### config.mk
export PLATFORM = ihp-sg13g2
export DESIGN_NAME = fc_argmax_classifier_flat
export DESIGN_NICKNAME = d
export VERILOG_FILES = /design/src/rtl/fc_argmax_classifier_if.sv /design/src/rtl/fc_argmax_classifier.sv /design/src/flat_wrapper.sv
export SDC_FILE = /design/constraint.sdc
export NUM_CORES = 1
export LEC_CHECK = 0
export ABC_AREA = 1
export BUFFER_PORTS_ARGS = -buffer_cell sg13g2_buf_4
export CORE_MARGIN = 20
export CORE_UTILIZATION = 29
export CTS_CLUSTER_SIZE = 4
export DETAILED_ROUTE_END_ITERATION = 8
export HOLD_SLACK_MARGIN = 0.12
export PLACE_DENSITY = 0.54
export SLEW_MARGIN = 15
export SYNTH_ARGS = -nofsm -noshare
export SYNTH_HDL_FRONTEND = slang
export SYNTH_SLANG_ARGS = --single-unit
### constraint.sdc
create_clock -name clk -period 6.1 [get_ports clk]
set_input_delay 0.61 -clock clk [delete_from_list [all_inputs] [get_ports clk]]
set_output_delay 0.61 -clock clk [all_outputs]
set_load 0.05 [all_outputs]
### src/rtl/fc_argmax_classifier_if.sv
`default_nettype none
// ============================================================================
// Module   : fc_argmax_classifier_if
// Purpose  : Enable/finished handshake plus score and result buses for the
//            argmax classifier that follows the last fully-connected stage.
// Revision : 1.0  initial release
// ============================================================================
interface fc_argmax_classifier_if #(
  parameter int numClasses = 3
) ();
  localparam int IDX_W = (numClasses > 1) ? $clog2(numClasses) : 1;

  logic                    enable;
  logic signed [15:0]      inputNodes [0:numClasses-1];
  logic signed [15:0]      reluNodes  [0:numClasses-1];
  logic        [IDX_W-1:0] classIdx;
  logic signed [15:0]      maxScore;
  logic        [15:0]      margin;
  logic                    finished;

  // Upstream side drives the scores and the start strobe.
  modport master (
    output enable, inputNodes,
    input  reluNodes, classIdx, maxScore, margin, finished
  );

  // Classifier side.
  modport slave (
    input  enable, inputNodes,
    output reluNodes, classIdx, maxScore, margin, finished
  );
endinterface
`default_nettype wire

### src/rtl/fc_argmax_classifier.sv
`default_nettype none
// ============================================================================
// Module   : fc_argmax_classifier
// Purpose  : Scans numClasses signed Q-format scores one per clock, reports the
//            winning index, its score and the saturated margin over the
//            runner-up, and writes a ReLU-clamped (or plain) copy of the scores.
// Revision : 1.0  initial release
// ============================================================================
module fc_argmax_classifier #(
  parameter int numClasses = 3,
  parameter int applyRelu  = 1
) (
  input  wire logic           clk,
  input  wire logic           reset,
  fc_argmax_classifier_if.slave bus
);
  localparam int IDX_W = (numClasses > 1) ? $clog2(numClasses) : 1;
  localparam logic [IDX_W-1:0] LAST_IDX = IDX_W'(numClasses - 1);

  typedef enum logic [1:0] {
    IDLE = 2'd0,
    SCAN = 2'd1,
    DONE = 2'd2
  } state_t;

  state_t                  state_q, state_d;
  logic        [IDX_W-1:0] idx_q, idx_d;
  logic signed [15:0]      cur_max_q, cur_max_d;
  logic signed [15:0]      cur_second_q, cur_second_d;
  logic        [IDX_W-1:0] cur_idx_q, cur_idx_d;
  logic signed [15:0]      relu_q [0:numClasses-1];
  logic signed [15:0]      relu_d [0:numClasses-1];
  logic        [IDX_W-1:0] class_idx_q, class_idx_d;
  logic signed [15:0]      max_score_q, max_score_d;
  logic        [15:0]      margin_q, margin_d;
  logic                    finished_q, finished_d;

  function automatic logic signed [15:0] relu_f(input logic signed [15:0] x);
    if ((applyRelu != 0) && x[15]) return 16'sd0;
    return x;
  endfunction

  // Difference is never negative, so a 17-bit unsigned view is enough to detect overflow.
  function automatic logic [15:0] sat_margin(input logic signed [15:0] a,
                                             input logic signed [15:0] b);
    logic [16:0] diff;
    diff = {a[15], a} - {b[15], b};
    if (diff > 17'd32767) return 16'h7FFF;
    return diff[15:0];
  endfunction

  // Next-state and datapath: one compare per enabled edge, results latched on the last one.
  always_comb begin
    logic signed [15:0]      x;
    logic signed [15:0]      m;
    logic signed [15:0]      s;
    logic        [IDX_W-1:0] ci;

    state_d      = state_q;
    idx_d        = idx_q;
    cur_max_d    = cur_max_q;
    cur_second_d = cur_second_q;
    cur_idx_d    = cur_idx_q;
    relu_d       = relu_q;
    class_idx_d  = class_idx_q;
    max_score_d  = max_score_q;
    margin_d     = margin_q;
    finished_d   = finished_q;
    x            = 16'sd0;
    m            = cur_max_q;
    s            = cur_second_q;
    ci           = cur_idx_q;

    // Index select written as a compare loop so that odd class counts need no range checks.
    for (int i = 0; i < numClasses; i++) begin
      if (idx_q == IDX_W'(i)) x = bus.inputNodes[i];
    end

    case (state_q)
      IDLE: begin
        if (bus.enable) begin
          cur_max_d    = bus.inputNodes[0];
          cur_second_d = 16'sh8000;
          cur_idx_d    = '0;
          relu_d[0]    = relu_f(bus.inputNodes[0]);
          idx_d        = IDX_W'(1);
          if (numClasses == 1) begin
            state_d     = DONE;
            class_idx_d = '0;
            max_score_d = bus.inputNodes[0];
            margin_d    = 16'h0000;
            finished_d  = 1'b1;
          end else begin
            state_d = SCAN;
          end
        end
      end

      SCAN: begin
        if (bus.enable) begin
          // Strict compare keeps the lowest index on ties; the tied value still becomes runner-up.
          if (x > cur_max_q) begin
            s  = cur_max_q;
            m  = x;
            ci = idx_q;
          end else if (x > cur_second_q) begin
            s = x;
          end
          cur_max_d    = m;
          cur_second_d = s;
          cur_idx_d    = ci;
          for (int i = 0; i < numClasses; i++) begin
            if (idx_q == IDX_W'(i)) relu_d[i] = relu_f(x);
          end
          if (idx_q == LAST_IDX) begin
            state_d     = DONE;
            class_idx_d = ci;
            max_score_d = m;
            margin_d    = sat_margin(m, s);
            finished_d  = 1'b1;
          end else begin
            idx_d = idx_q + IDX_W'(1);
          end
        end
      end

      DONE: begin
        if (!bus.enable) begin
          state_d    = IDLE;
          finished_d = 1'b0;
        end
      end

      default: begin
        state_d    = IDLE;
        finished_d = 1'b0;
      end
    endcase
  end

  // State and output registers; reset discards any scan in progress.
  always_ff @(posedge clk or posedge reset) begin
    if (reset) begin
      state_q      <= IDLE;
      idx_q        <= '0;
      cur_max_q    <= '0;
      cur_second_q <= '0;
      cur_idx_q    <= '0;
      for (int i = 0; i < numClasses; i++) relu_q[i] <= '0;
      class_idx_q  <= '0;
      max_score_q  <= '0;
      margin_q     <= '0;
      finished_q   <= 1'b0;
    end else begin
      state_q      <= state_d;
      idx_q        <= idx_d;
      cur_max_q    <= cur_max_d;
      cur_second_q <= cur_second_d;
      cur_idx_q    <= cur_idx_d;
      relu_q       <= relu_d;
      class_idx_q  <= class_idx_d;
      max_score_q  <= max_score_d;
      margin_q     <= margin_d;
      finished_q   <= finished_d;
    end
  end

  generate
    for (genvar g = 0; g < numClasses; g++) begin : g_relu_out
      assign bus.reluNodes[g] = relu_q[g];
    end
  endgenerate

  assign bus.classIdx = class_idx_q;
  assign bus.maxScore = max_score_q;
  assign bus.margin   = margin_q;
  assign bus.finished = finished_q;

endmodule
`default_nettype wire

### src/flat_wrapper.sv
// flat-port wrapper written by rule: the top's interface ports become plain ports
module fc_argmax_classifier_flat 
#(
  parameter int numClasses = 3,
  parameter int applyRelu  = 1
)
  (clk, reset, bus_enable, bus_inputNodes, bus_reluNodes, bus_classIdx, bus_maxScore, bus_margin, bus_finished);
  fc_argmax_classifier_if #(.numClasses(numClasses)) bus_i ();
  input  wire logic clk;
  input  wire logic reset;
  input wire logic [$bits(bus_i.enable)-1:0] bus_enable;
  input wire logic [$bits(bus_i.inputNodes)-1:0] bus_inputNodes;
  output wire logic [$bits(bus_i.reluNodes)-1:0] bus_reluNodes;
  output wire logic [$bits(bus_i.classIdx)-1:0] bus_classIdx;
  output wire logic [$bits(bus_i.maxScore)-1:0] bus_maxScore;
  output wire logic [$bits(bus_i.margin)-1:0] bus_margin;
  output wire logic [$bits(bus_i.finished)-1:0] bus_finished;
  assign bus_i.enable = bus_enable;
  assign bus_i.inputNodes = {>>{bus_inputNodes}};
  assign bus_reluNodes = {>>{bus_i.reluNodes}};
  assign bus_classIdx = bus_i.classIdx;
  assign bus_maxScore = bus_i.maxScore;
  assign bus_margin = bus_i.margin;
  assign bus_finished = bus_i.finished;
  fc_argmax_classifier #(.numClasses(numClasses), .applyRelu(applyRelu)) u_core (.clk(clk), .reset(reset), .bus(bus_i));
endmodule
# --- Yosys cells after proc, flatten, opt, wreduce, memory -nomap -nowiden ---
# Cells that the tools add are included.
totals:
  reg_bits: 121
  inputBits: 51
  out_inout_bits: 83
  wordCells: 101
op_classes:
  addsub: 2
  magnitude_cmp: 3
  eq_ne: 10
  muxes: 63
  bitwise_logic: 1
  n_reduce_logical: 10
ops:
  columns: ["operator", "count"]
  rows:
  - ["$mux W16", 26]
  - ["$pmux W16 S2", 3]
  - ["$mux W48", 1]
  - ["$gt A16 B16 Y1", 2]
  - ["$mux W1", 20]
  - ["$mux W2", 9]
  - ["$gt A17 B15 Y1 const B", 1]
  - ["$sub A16 B16 Y17", 1]
  - ["$reduce_and A4 Y1", 4]
  - ["$reduce_and A3 Y1", 3]
  - ["$ne A2 B2 Y1 const B", 4]
  - ["$pmux W2 S2", 2]
  - ["$pmux W2 S3", 1]
  - ["$eq A2 B1 Y1 const B", 2]
  - ["$eq A2 B2 Y1 const B", 2]
  - ["$logic_not A2 Y1", 2]
  - ["$ne A2 B1 Y1 const B", 2]
  - ["$pmux W1 S3", 1]
  - ["$add A2 B1 Y2 const B", 1]
  - ["$reduce_bool A2 Y1", 1]
  - ["$not A1 Y1", 1]

# --- Longest topological paths before layout ---
# Gate-level depths: netlist (run 1).
depth:
  depth_word: 16
  mapped_depth: 42
  ltp_nobuf: 38

# --- Least setup slack after synthesis (run 1) ---
# No wires, ideal clock.
synth_timing:
  kind: "input port to flip-flop"
  startpoint: "input port bus_inputNodes[46]"
  endpoint: "register u_core.margin_q[0], in the netlist u_core.bus.margin[0]"
  setup_time_ns: 0.122
  arrival_time_ns: 3.149
  required_ns: 5.978
  path_slack_ns: 2.828
  stages: 32
  n_path_buf: 4
  path_cell_list: "nand2_1 -> nand3_1 -> xnor2_1 -> nand3b_1 -> nor3_2 -> inv_2 -> nor3_2 -> nand2_2 -> nand2_2 -> nand2_2 -> buf_8 -> buf_16 -> o21ai_1 -> xnor2_1 -> nand3_1 -> nand2_2 -> nand3_1 -> nand2_2 -> nand3_1 -> nand2_2 -> nand3_1 -> nand2_2 -> nand3_1 -> nand2_2 -> nand3_1 -> nand2_1 -> nand2_2 -> nand2_2 -> nor2b_2 -> buf_8 -> buf_16 -> a21oi_2"
synth_via:
  elab_chain_len: 15
  word_cells_on_any_way: 19
  cone_classes: "1 x add/sub; 3 x order compare; 15 x mux"
synth_rtl:
  columns: ["element", "line_no", "text"]
  rows:
  - ["start, declared", "flat_wrapper.sv:12", "input wire logic [$bits(bus_i.inputNodes)-1:0] bus_inputNodes;"]
  - ["$mux W16 (*) (3 in series)", "fc_argmax_classifier.sv:76", "if (idx_q == IDX_W'(i)) x = bus.inputNodes[i];"]
  - ["$gt A16 B16 Y1", "fc_argmax_classifier.sv:106", "end else if (x > cur_second_q) begin"]
  - ["$mux W16", "fc_argmax_classifier.sv:106", null]
  - ["$mux W16", "fc_argmax_classifier.sv:102", "if (x > cur_max_q) begin"]
  - ["$mux W16", "fc_argmax_classifier.sv:100", "if (bus.enable) begin"]
  - ["$mux W16", "fc_argmax_classifier.sv:79", "case (state_q)"]
  - ["$sub A16 B16 Y17 (*)", "fc_argmax_classifier.sv:47", "diff = {a[15], a} - {b[15], b};"]
  - ["$gt A17 B15 Y1", "fc_argmax_classifier.sv:48", "if (diff > 17'd32767) return 16'h7FFF;"]
  - ["$mux W1", "fc_argmax_classifier.sv:48", null]
  - ["$mux W1", "fc_argmax_classifier.sv:115", "if (idx_q == LAST_IDX) begin"]
  - ["$mux W1", "fc_argmax_classifier.sv:100", null]
  - ["$mux W1", "fc_argmax_classifier.sv:79", null]
  - ["$mux W16 (*)", "fc_argmax_classifier.sv:49", "return diff[15:0];"]
  - ["end signal, assigned", "fc_argmax_classifier.sv:163", "margin_q <= margin_d;"]
  - ["end, declared", "fc_argmax_classifier.sv:35", "logic [15:0] margin_q, margin_d;"]
# Every way passes the cells marked *; elsewhere a longest branch is shown, timed or not. The select of a mux whose other input is x is not followed.
# A chain may end at the register's enable or synchronous reset.

# --- Worst setup path after layout (run 1) ---
layout_timing:
  startpoint: "register u_core.idx_q[0]"
  endpoint: "register u_core.margin_q[7], in the netlist u_core.bus.margin[7]"
layout_via:
  elab_chain_len: 16
  word_cells_on_any_way: 23
  cone_classes: "1 x add/sub; 3 x order compare; 2 x eq/ne; 15 x mux; 2 x reduce/logical"
layout_rtl:
  columns: ["element", "line_no", "text"]
  rows:
  - ["start, declared", "fc_argmax_classifier.sv:27", "logic [IDX_W-1:0] idx_q, idx_d;"]
  - ["start signal, assigned", "fc_argmax_classifier.sv:156", "idx_q <= idx_d;"]
  - ["$logic_not A2 Y1", "fc_argmax_classifier.sv:76", null]
  - ["$mux W16 (3 in series)", "fc_argmax_classifier.sv:76", null]
  - ["$gt A16 B16 Y1", "fc_argmax_classifier.sv:106", null]
  - ["$mux W16", "fc_argmax_classifier.sv:106", null]
  - ["$mux W16", "fc_argmax_classifier.sv:102", null]
  - ["$mux W16", "fc_argmax_classifier.sv:100", null]
  - ["$mux W16", "fc_argmax_classifier.sv:79", null]
  - ["$sub A16 B16 Y17", "fc_argmax_classifier.sv:47", null]
  - ["$gt A17 B15 Y1", "fc_argmax_classifier.sv:48", null]
  - ["$mux W1", "fc_argmax_classifier.sv:48", null]
  - ["$mux W1", "fc_argmax_classifier.sv:115", null]
  - ["$mux W1", "fc_argmax_classifier.sv:100", null]
  - ["$mux W1", "fc_argmax_classifier.sv:79", null]
  - ["$mux W16", "fc_argmax_classifier.sv:49", null]
# Parallel ways exist; a longest one is shown, timed or not. The select of a mux whose other input is x is not followed.

==> results of run 1 <==
## cells in the final DEF, fill, tap and decap left out, types with 14 or more instances in the layout
cell type  netlist  final
a21oi_1         59     59
nor2b_1         20     20
nand3_1         46     46
buf_8            6     33
o21ai_1        109    109
buf_4            1    129
a22oi_1         44     44
nand2_1        199    199
inv_1           84     95
nand2_2         14     14
nor2_1         121    121
buf_16           2     16
buf_1           41     76
dfrbpq_1       117    117
## worst max-delay path by stage
stage                                 to  cells after the start
CTS                 u_core.bus.margin[0]                     37
finish              u_core.bus.margin[7]                     39
detailed placement  u_core.bus.margin[2]                     37
global placement    u_core.bus.margin[0]                     34
global route        u_core.bus.margin[7]                     38
floorplan           u_core.bus.margin[0]                     32
## registers in the layout, summed over array words and instances (netlist names)
name,cells
u_core.bus.finished,1
u_core.cur_second_q,16
u_core.bus.maxScore,16
u_core.state_q,2
u_core.bus.classIdx,2
u_core.cur_idx_q,2
u_core.cur_max_q,16
u_core.idx_q,2
u_core.bus.reluNodes,45
u_core.bus.margin,15
## routing by layer
layer	routed length, um	global-route usage
Metal2	15300	0.147
Metal5	0	0
Metal3	17000	0.132
Metal4	640	0.00204
## final cells by class
type                            count  area [sq um]  area share
Clock buffer                       49          1500      0.0931
Clock inverter                     11          59.9     0.00371
Inverter                           90           512      0.0317
Multi-Input combinational cell    679          5900       0.365
Sequential cell                   117          5730       0.355
Tie cell                            4          29.0     0.00180
Timing Repair Buffer              205          2420       0.150
## worst register-to-register path, delay by kind of cell, from the launching register on
family,cells,stage delay [ns]
compound gates,5,0.58
buf+inv,6,1.11
flops,1,0.25
simple gates,28,2.35
## kinds of logic after synthesis
group                     Yosys count
buffers and inverters             146
other                               1
DFF                               117
xor gates and xnor gates           12
AOI/OAI and AO/OA                 229
and+or+nand+nor                   438
## through the flow
stage                     cells  instance area, sq um
after floorplan             946                 12800
after detailed placement   1095                 14600
final                      1155                 16200
after global placement     1095                 14600
after global routing       1155                 16200
after CTS                  1155                 16200
## cells in the mapped netlist (all sizes together)
master,n,area (sq um)
dfrbpq,117,5730
o21ai,109,989
nor4,1,10.9
nor3,10,112
nor2b,22,207
nand4,2,21.8
buf,56,599
nor2,124,911
a21o,6,76.2
nand2b,12,125
a221oi,1,14.5
nand3,46,417
nand3b,3,38.1
tielo,1,7.26
or2,1,9.07
xor2,4,58.1
inv,90,512
xnor2,8,116
a21oi,69,680
a22oi,44,477
nand2,213,1600
and2,4,36.3
==> results.env, run 1 <==
PORT_BUFFER_CELLS=129
CLOCK.FMAX_MHz=226
CRITICAL_PATH.STARTPOINT='u_core.idx_q[0]'
TAPCELLCOUNT=0
GRTUSAGETOTAL=0.0699
MAXIMUM_NUMBER_OF_PINS_ON_ONE_NET_BEFORE_GLOBAL_ROUTE_REPAIR=17
SETUP.WORST_PATH.START_CLASS='register'
PLACE_WORST_SETUP_SLACK_NS=1.75
SYNTH_AREA_PER_CELL_SQ_UM=13.5
CLOCK_TREE_FROM_TRITONCTS='done'
WORST_R2R_PATH_DEPTH=39
AREA.GROWTH.SYNTH_TO_FINAL_PCT=26.8
CORE_AREA_SQ_UM=42700
WORST_MAX_SLEW_PIN_SLEW_NS=0.399
CRITICAL_PATH_ARRIVAL_NS=4.65
YOSYSWARNINGCOUNT=1
HPWLAFTERDP_UM=26900
CP_DATA_REQUIRED_TIME_NS=6.33
CORE.ROWCOUNT=54
DRIVE_GT1_FRAC=0.190
SETUP_REPAIR_AFTER_GLOBAL_ROUTING_MISSED_ITS_MARGIN='no'
CTS_MAX_PATH_BUFFERS=3
CLK_TRANSITION_REPORTED_PATHS_NS=0.02
CPLARGESTDELAYFAMILY='simple AND/OR/NAND/NOR gates'
DIE_AREA_SQ_UM=62300
WORSTSKEWPAIRLATENCY_NS=0.38
HTREE_NUM_LEVELS=5
SYNTH_XOR_XNOR_AREA_SHARE=0.0137
CRITICAL_PATH_FANOUTS_MAX=8
DRT_FIRST_PASS_ITERS=4
CRITICAL-PATH-TOP-CELL-BY-COUNT='nand2_2'
YOSYS_REGISTER_BITS=117
CTS-BUFFERS-INSERTED=49
OUTCOME='finished, violations left'
HOLDWS_NS=0.286
REG2REG_SETUP_SLACK_NS=1.68
DRT.ANTENNA.VIOLATING_NETS=0
POST-ROUTE-PERIOD-UTIL=0.725
YOSYSSEQAREASHARE=0.450
RR_STARTPOINT='u_core.idx_q[0]'
END_KIND='register'
SINK_COUNT_OF_THE_CLOCK_TREE=117
DOMINANT_COMBINATIONAL_CELL_FAMILY_BY_AREA_AFTER_SYNTHESIS='simple AND/OR/NAND/NOR gates'
ROUTED_WIRE_LENGTH_UM=33000
DETAILED_ROUTE_DRC_ERROR_COUNT=0
HOLD_BUFFERS=0
HOLD_PATH.CLASS='reg -> reg'
CTSRESIZECOUNT=0
TIMING.FINAL.MAX_SLEW_VIOLATIONS=0
SLEW_HEADROOM=0.841
FIRST_GLOBAL_VIAS=7100
FAILED_CHECKS='max-fanout violations'
POST_DRT_WL_PER_CELL_UM=28.6
FANOUT_VIOLATIONS=1
SHARE_OF_SYNTHESIZED_CELL_AREA_IN_AND_OR_NAND_AND_NOR_GATES=0.273
CTS_SETUP_BUFFERS=0
TOTALNEGATIVESETUPSLACK_NS=0
SKEW_NS=0.0177
MUXSHAREOFSYNTHAREA=0
NFILLCELLS=2771
DETAILROUTE.VIA_COUNT=6699
HOLD_PATH_DEPTH=2
SYNTH.LIB_CELLS_USED.DISTINCT=34
HOLD_START='u_core.bus.reluNodes[28]'
GRT_REMAINING_OVERFLOW=0
FINAL.MIN_CLOCK_PERIOD_NS=4.42
WORST_PATH_LARGEST_CELL_DELAY_NS=0.27
POST-ROUTE-UTIL=0.378
NET_COUNT_OF_THE_FINISHED_LAYOUT=1197
DRT-VIAS-PER-INSTANCE=5.80
GRT_FIRST_PASS_WIRELENGTH_UM=48900
BUFFERING_STAGE_COUNT_ON_THE_WORST_PATH_WITH_INVERTERS_INCLUDED=6
CTSROOTBUFFERMASTER='buf_8'
R2R-END='u_core.bus.margin[7]'
DRTITER0DRC=217
INITIAL_ANTENNA_VIOLATION_COUNT=0
TIMING.FINAL.SETUP_VIOLATIONS=0
IOPINCOUNT=134
WORSTSETUPPATHTYPE='reg -> reg'
SETUP_WS_POST_LAYOUT_NS=1.68
TIMING.MAX_CAP.VIOLATIONS=0
DIE_HEIGHT_UM=250
GPL.FINAL_WEIGHTED_CONGESTION=0.496
FINALHOLDVIOLATIONS=0
MIN_DELAY_WORST_ENDPOINT='u_core.bus.reluNodes[28]'
TIMING.CRITICAL_PATH.SLOWEST_STAGE_CELL='nor2b_1'
INITIAL_CORE_UTIL=0.298
CHIPWIDTH_UM=250
MAPPEDNETLISTAREA_SQ_UM=12700
INSERTEDDIODECOUNT=0
POST_SYNTH_INST_COUNT=943
COMPOUND_GATE_PORTION_OF_THE_SYNTHESIZED_AREA=0.176
Power of run 1 is not shown: default switching activity piles up to over one toggle a cycle in this logic, so the estimate is an artifact.
==> inputs of run 2 (changes only) <==
==> constraint.sdc (replaced) <==
create_clock -name clk -period 4.35 [get_ports clk]
set_input_delay 0.435 -clock clk [delete_from_list [all_inputs] [get_ports clk]]
set_output_delay 0.435 -clock clk [all_outputs]
set_load 0.05 [all_outputs]
==> run 2 against run 1 <==
  * The flow still finishes with violations (max-fanout violations)
  * First-iteration DRC count rose by 7.4%
  * Fmax rose by 14%
  * Non-clock buffer count fell by 2
  * Sequential share of layout area barely moved
  * Highest routed layer unchanged
==> results.env, run 2 (synthesized netlist as in run 1, its figures left out) <==
TIMING.FINAL.MAX_SLEW_VIOLATIONS=0  # unchanged
CTS_MAX_PATH_BUFFERS=3  # unchanged
CHIPWIDTH_UM=250  # unchanged
DETAILED_ROUTE_DRC_ERROR_COUNT=0  # unchanged
GPL.FINAL_WEIGHTED_CONGESTION=0.521  # was 0.496
DRTITER0DRC=233  # was 217
CRITICAL_PATH_FANOUTS_MAX=8  # unchanged
END_KIND='register'  # unchanged
WORSTSETUPPATHTYPE='reg -> reg'  # unchanged
SETUP.WORST_PATH.START_CLASS='register'  # unchanged
AREA.GROWTH.SYNTH_TO_FINAL_PCT=26.7  # was 26.8%
CRITICAL_PATH_ARRIVAL_NS=4.13  # was 4.65 ns
SETUP_REPAIR_AFTER_GLOBAL_ROUTING_MISSED_ITS_MARGIN='no'  # unchanged
FANOUT_VIOLATIONS=1  # unchanged
INITIAL_ANTENNA_VIOLATION_COUNT=0  # unchanged
WORSTSKEWPAIRLATENCY_NS=0.37  # was 0.38 ns
FAILED_CHECKS='max-fanout violations'  # unchanged
CRITICAL-PATH-TOP-CELL-BY-COUNT='nand2_1'  # was nand2_2
OUTCOME='finished, violations left'  # unchanged
TAPCELLCOUNT=0  # unchanged
TIMING.MAX_CAP.VIOLATIONS=0  # unchanged
GRT_REMAINING_OVERFLOW=0  # unchanged
CLK_TRANSITION_REPORTED_PATHS_NS=0.03  # was 0.02 ns
REGAREA_SQ_UM=5730  # unchanged
DIE_HEIGHT_UM=250  # unchanged
DRIVE_GT1_FRAC=0.192  # was 0.190
CTSROOTBUFFERMASTER='buf_8'  # unchanged
FIRST_GLOBAL_VIAS=7264  # was 7100
ROUTED_WIRE_LENGTH_UM=33500  # was 33000 um
GRT_FIRST_PASS_WIRELENGTH_UM=49700  # was 48900 um
CLOCK.FMAX_MHz=257  # was 226 MHz
MAXIMUM_NUMBER_OF_PINS_ON_ONE_NET_BEFORE_GLOBAL_ROUTE_REPAIR=17  # unchanged
IOPINCOUNT=134  # unchanged
GRTUSAGETOTAL=0.0706  # was 0.0699
CP_DATA_REQUIRED_TIME_NS=4.59  # was 6.33 ns
HPWLAFTERDP_UM=27300  # was 26900 um
HOLD_PATH.CLASS='in -> reg'  # was reg -> reg
NFILLCELLS=2777  # was 2771
FINALHOLDVIOLATIONS=0  # unchanged
DRT_FIRST_PASS_ITERS=4  # unchanged
SLEW_HEADROOM=0.841  # about the same
DETAILROUTE.VIA_COUNT=6910  # was 6699
CORE_AREA_SQ_UM=42700  # unchanged
SKEW_NS=0.0135  # was 0.0177 ns
LAYOUT_COMMON_CELLS='199 x nand2_1, 129 x buf_4, 121 x nor2_1'  # unchanged
LARGEST_REGISTER_FFS=45  # unchanged
HOLD_BUFFERS=0  # unchanged
INITIAL_CORE_UTIL=0.298  # unchanged
POST_DRT_WL_PER_CELL_UM=29.1  # was 28.6 um
NET_COUNT_OF_THE_FINISHED_LAYOUT=1195  # was 1197
TOTALNEGATIVESETUPSLACK_NS=0  # unchanged
WORST_PATH_LARGEST_CELL_DELAY_NS=0.25  # was 0.27 ns
TIMING.CRITICAL_PATH.SLOWEST_STAGE_CELL='dfrbpq_1'  # was nor2b_1
CLOCK_TREE_FROM_TRITONCTS='done'  # unchanged
PORT_BUFFER_CELLS=129  # unchanged
HTREE_NUM_LEVELS=5  # unchanged
POST-ROUTE-PERIOD-UTIL=0.894  # was 0.725
FINAL_COMMON_CELL='nand2_1'  # unchanged
DIE_AREA_SQ_UM=62300  # unchanged
MULTIINPUTGATEAREA_SQ_UM=5900  # unchanged
DRT.ANTENNA.VIOLATING_NETS=0  # unchanged
DRT-VIAS-PER-INSTANCE=5.99  # was 5.80
SINK_COUNT_OF_THE_CLOCK_TREE=117  # unchanged
CORE.ROWCOUNT=54  # unchanged
WORST_MAX_SLEW_PIN_SLEW_NS=0.398  # was 0.399 ns
INSERTEDDIODECOUNT=0  # unchanged
CTS-BUFFERS-INSERTED=49  # unchanged
FINAL.MIN_CLOCK_PERIOD_NS=3.89  # was 4.42 ns
TIMING.FINAL.SETUP_VIOLATIONS=0  # unchanged
[run 2: area by class of cell]
type,instances,area share
timing repair buffer,203,0.149
inverter,90,0.0317
tie,4,0.00180
clock buffer,49,0.0931
multi-input combinational,679,0.365
sequential,117,0.355
clock inverter,11,0.00371
[run 2: per-layer routing]
layer	track usage	vias to the layer above	wire, um
Metal5	0	-	0
Metal4	0.00197	0	903
Metal3	0.135	138	17600
Metal2	0.146	3189	15000
Metal1	-	3583	-
[run 2: repair_timing]
action                                  in CTS  in global routing
gates resized for setup                      0                  1
endpoints found under the setup margin       0                  8
setup buffers                                0                  2
[run 2: stage by stage]
stage	worst slack, ns	std cells	hold slack (ns)	utilization	cell area [sq um]
finish	0.460	1153	0.284	0.378	16100
global route	0.00381	1153	0.244	0.378	16100
CTS	0.215	1151	0.229	0.378	16100
detailed placement	0.250	1091	0.284	0.341	14600
global placement	0.370	1091	0.283	0.341	14600
floorplan	1.25	946	0.269	-	12800
[run 2: final timing paths]
path                                     startpoint                  endpoint  slack (ns)  cells after the start
max                                 u_core.idx_q[1]      u_core.bus.margin[0]        0.46                     35
min                              bus_inputNodes[43]      u_core.cur_max_q[11]        0.28                      3
max reg2reg                         u_core.idx_q[1]      u_core.bus.margin[0]        0.46                     35
min reg2reg                u_core.bus.reluNodes[25]  u_core.bus.reluNodes[25]        0.29                      2
max in group asynchronous                     reset    u_core.bus.maxScore[5]        2.87                      6
min in group asynchronous                     reset  u_core.bus.reluNodes[29]        0.44                      2
[run 2: critical path: cells and delay by family, from the launching register on]
family / cells / cell delay, ns
AO/OA/AOI/OAI: 2 / 0.19
XOR/XNOR: 1 / 0.16
buffers and inverters: 4 / 0.63
flip-flops: 1 / 0.25
AND/OR/NAND/NOR: 28 / 2.55
Power of run 2 is left out for the same reason.
==> inputs of run 3 (changes only) <==
--- a/config.mk
+++ b/config.mk
@@ -6,13 +6,15 @@
 export NUM_CORES = 1
 export LEC_CHECK = 0
 export ABC_AREA = 1
-export BUFFER_PORTS_ARGS = -buffer_cell sg13g2_buf_4
 export CORE_MARGIN = 20
 export CORE_UTILIZATION = 29
+export CTS_BUF_LIST = sg13g2_buf_2
 export CTS_CLUSTER_SIZE = 4
 export DETAILED_ROUTE_END_ITERATION = 8
+export DONT_BUFFER_PORTS = 1
+export GPL_TIMING_DRIVEN = 0
 export HOLD_SLACK_MARGIN = 0.12
-export PLACE_DENSITY = 0.54
+export PLACE_DENSITY = 0.5
 export SLEW_MARGIN = 15
 export SYNTH_ARGS = -nofsm -noshare
 export SYNTH_HDL_FRONTEND = slang
==> run 3 against run 2 <==
  * The run still ends with max-fanout violations unresolved
  * Sequential share of layout area is 4.6 points higher
  * Fmax is 5.5% lower
  * Highest routed layer is now Metal5
  * Design area is 11% lower
  * Worst hold slack worse by 0.11 ns
  * Register-to-register slack worse by 0.23 ns
  * Global-route usage is 0.79 points higher
  * Count of clock-buffer cells in the layout stayed put
==> results.env, run 3 (synthesized netlist as in run 1, its figures left out) <==
END_KIND='register'  # unchanged
CORE.ROWCOUNT=54  # unchanged
LAYOUT_COMMON_CELLS='198 x nand2_1, 117 x nor2_1, 117 x dfrbpq_1'  # was 199 x nand2_1, 129 x buf_4, 121 x nor2_1
CORE_AREA_SQ_UM=42700  # unchanged
INITIAL_CORE_UTIL=0.298  # unchanged
WORST_MAX_SLEW_PIN_SLEW_NS=0.351  # was 0.398 ns
CTS_MAX_PATH_BUFFERS=3  # unchanged
GRT_FIRST_PASS_WIRELENGTH_UM=53200  # was 49700 um
SINK_COUNT_OF_THE_CLOCK_TREE=117  # unchanged
FINALHOLDVIOLATIONS=0  # unchanged
POST-ROUTE-PERIOD-UTIL=0.946  # was 0.894
FINAL.MIN_CLOCK_PERIOD_NS=4.12  # was 3.89 ns
WORST_PATH_LARGEST_CELL_DELAY_NS=0.20  # was 0.25 ns
WORSTSETUPPATHTYPE='reg -> reg'  # unchanged
GRT_REMAINING_OVERFLOW=0  # unchanged
HTREE_NUM_LEVELS=5  # unchanged
AREA.GROWTH.SYNTH_TO_FINAL_PCT=12.1  # was 26.7%
ROUTED_WIRE_LENGTH_UM=38000  # was 33500 um
SETUP.WORST_PATH.START_CLASS='register'  # unchanged
REGAREA_SQ_UM=5730  # unchanged
SLEW_HEADROOM=0.860  # was 0.841
TIMING.CRITICAL_PATH.SLOWEST_STAGE_CELL='dfrbpq_1'  # unchanged
DRT.ANTENNA.VIOLATING_NETS=0  # unchanged
POST-ROUTE-UTIL=0.335  # was 0.378
CTS-BUFFERS-INSERTED=49  # unchanged
INSERTEDDIODECOUNT=0  # unchanged
CLK_TRANSITION_REPORTED_PATHS_NS=0.06  # was 0.03 ns
POST_DRT_WL_PER_CELL_UM=34.3  # was 29.1 um
TAPCELLCOUNT=0  # unchanged
HOLD_PATH.CLASS='in -> reg'  # unchanged
SKEW_NS=0.0308  # was 0.0135 ns
FINAL_CELLS=1110  # was 1153
INITIAL_ANTENNA_VIOLATION_COUNT=0  # unchanged
TOTALNEGATIVESETUPSLACK_NS=0  # unchanged
DIE_HEIGHT_UM=250  # unchanged
CTSROOTBUFFERMASTER='buf_2'  # was buf_8
GRTUSAGETOTAL=0.0785  # was 0.0706
TIMING.FINAL.SETUP_VIOLATIONS=0  # unchanged
CRITICAL-PATH-TOP-CELL-BY-COUNT='nand2_1'  # unchanged
TIMING.FINAL.MAX_SLEW_VIOLATIONS=0  # unchanged
OUTCOME='finished, violations left'  # unchanged
DP.CELLS=1006  # was 1091
GPL.FINAL_WEIGHTED_CONGESTION=0.490  # was 0.521
FAILED_CHECKS='max-fanout violations'  # unchanged
CRITICAL_PATH_FANOUTS_MAX=8  # unchanged
FIRST_GLOBAL_VIAS=6909  # was 7264
HPWLAFTERDP_UM=30100  # was 27300 um
MAXIMUM_NUMBER_OF_PINS_ON_ONE_NET_BEFORE_GLOBAL_ROUTE_REPAIR=17  # unchanged
DRT_FIRST_PASS_ITERS=5  # was 4
CLOCK.FMAX_MHz=243  # was 257 MHz
CLOCK_TREE_FROM_TRITONCTS='done'  # unchanged
IOPINCOUNT=134  # unchanged
NFILLCELLS=2916  # was 2777
MULTIINPUTGATEAREA_SQ_UM=5930  # was 5900 sq um
REG2REG_SETUP_SLACK_NS=0.23  # was 0.46 ns
FINAL_COMMON_CELL='nand2_1'  # unchanged
FANOUT_VIOLATIONS=1  # unchanged
WORSTSKEWPAIRLATENCY_NS=0.44  # was 0.37 ns
LARGEST_REGISTER_FFS=45  # unchanged
CRITICAL_PATH_ARRIVAL_NS=4.42  # was 4.13 ns
PORT_BUFFER_CELLS=0  # was 129
NET_COUNT_OF_THE_FINISHED_LAYOUT=1152  # was 1195
DETAILED_ROUTE_DRC_ERROR_COUNT=0  # unchanged
TIMING.MAX_CAP.VIOLATIONS=0  # unchanged
DRTITER0DRC=281  # was 233
CP_DATA_REQUIRED_TIME_NS=4.66  # was 4.59 ns
DETAILROUTE.VIA_COUNT=6852  # was 6910
DRT-VIAS-PER-INSTANCE=6.17  # was 5.99
CHIPWIDTH_UM=250  # unchanged
DRIVE_GT1_FRAC=0.114  # was 0.192
DIE_AREA_SQ_UM=62300  # unchanged
## run 3: through the flow
stage / setup slack [ns] / hold WS (ns) / cell area, sq um
after floorplan: 1.25 / 0.269 / 12800
final: 0.234 / 0.177 / 14300
after CTS: 0.00489 / 0.121 / 13800
after global routing: -0.0188 / 0.122 / 14300
after detailed placement: -0.712 / 0.283 / 13200
after global placement: 0.476 / 0.281 / 12800
## run 3: timing repair
item | 4_1_cts | 5_1_grt
setup buffers | 7 | 20
hold buffers | 3 | 15
resized for setup | 11 | 19
endpoints found under the hold margin | 3 | 23
pin swaps | 4 | 15
endpoints found under the setup margin | 15 | 15
gates cloned | 0 | 0
## run 3: area by class of cell
| type | instances | area share |
|---|---|---|
| clock inverters | 11 | 0.00419 |
| inverters | 90 | 0.0358 |
| repair buffers | 105 | 0.0696 |
| tie cells | 4 | 0.00203 |
| multi-input cells | 679 | 0.415 |
| plain buffers | 55 | 0.0414 |
| clock buffers | 49 | 0.0311 |
| flip-flops and latches | 117 | 0.401 |
## run 3: worst paths after layout
path | from | to | cells past startpoint
max | u_core.idx_q[0] | u_core.bus.margin[2] | 37
min | bus_inputNodes[39] | u_core.bus.reluNodes[39] | 2
max reg2reg | u_core.idx_q[0] | u_core.bus.margin[2] | 37
min reg2reg | u_core.cur_idx_q[1] | u_core.cur_idx_q[1] | 2
max in group asynchronous | reset | u_core.bus.reluNodes[8] | 6
min in group asynchronous | reset | u_core.cur_second_q[6] | 3
## run 3: critical path, delay by kind of cell, from the launching register on
kind,cells,cell delay [ns]
AO/OA/AOI/OAI,3,0.30
buffers and inverters,17,1.74
flip-flops,1,0.20
XOR/XNOR,1,0.18
AND/OR/NAND/NOR,16,1.55
## run 3: per-layer routing
layer   track usage  up-vias  routed length [um]  share of wire
Metal5            0        -                   3       0.000079
Metal4      0.00218        2                1360          0.036
Metal1            -     3480                   -              -
Metal3        0.138      187               18400           0.48
Metal2        0.178     3183               18300           0.48
Power of run 3 is left out for the same reason.
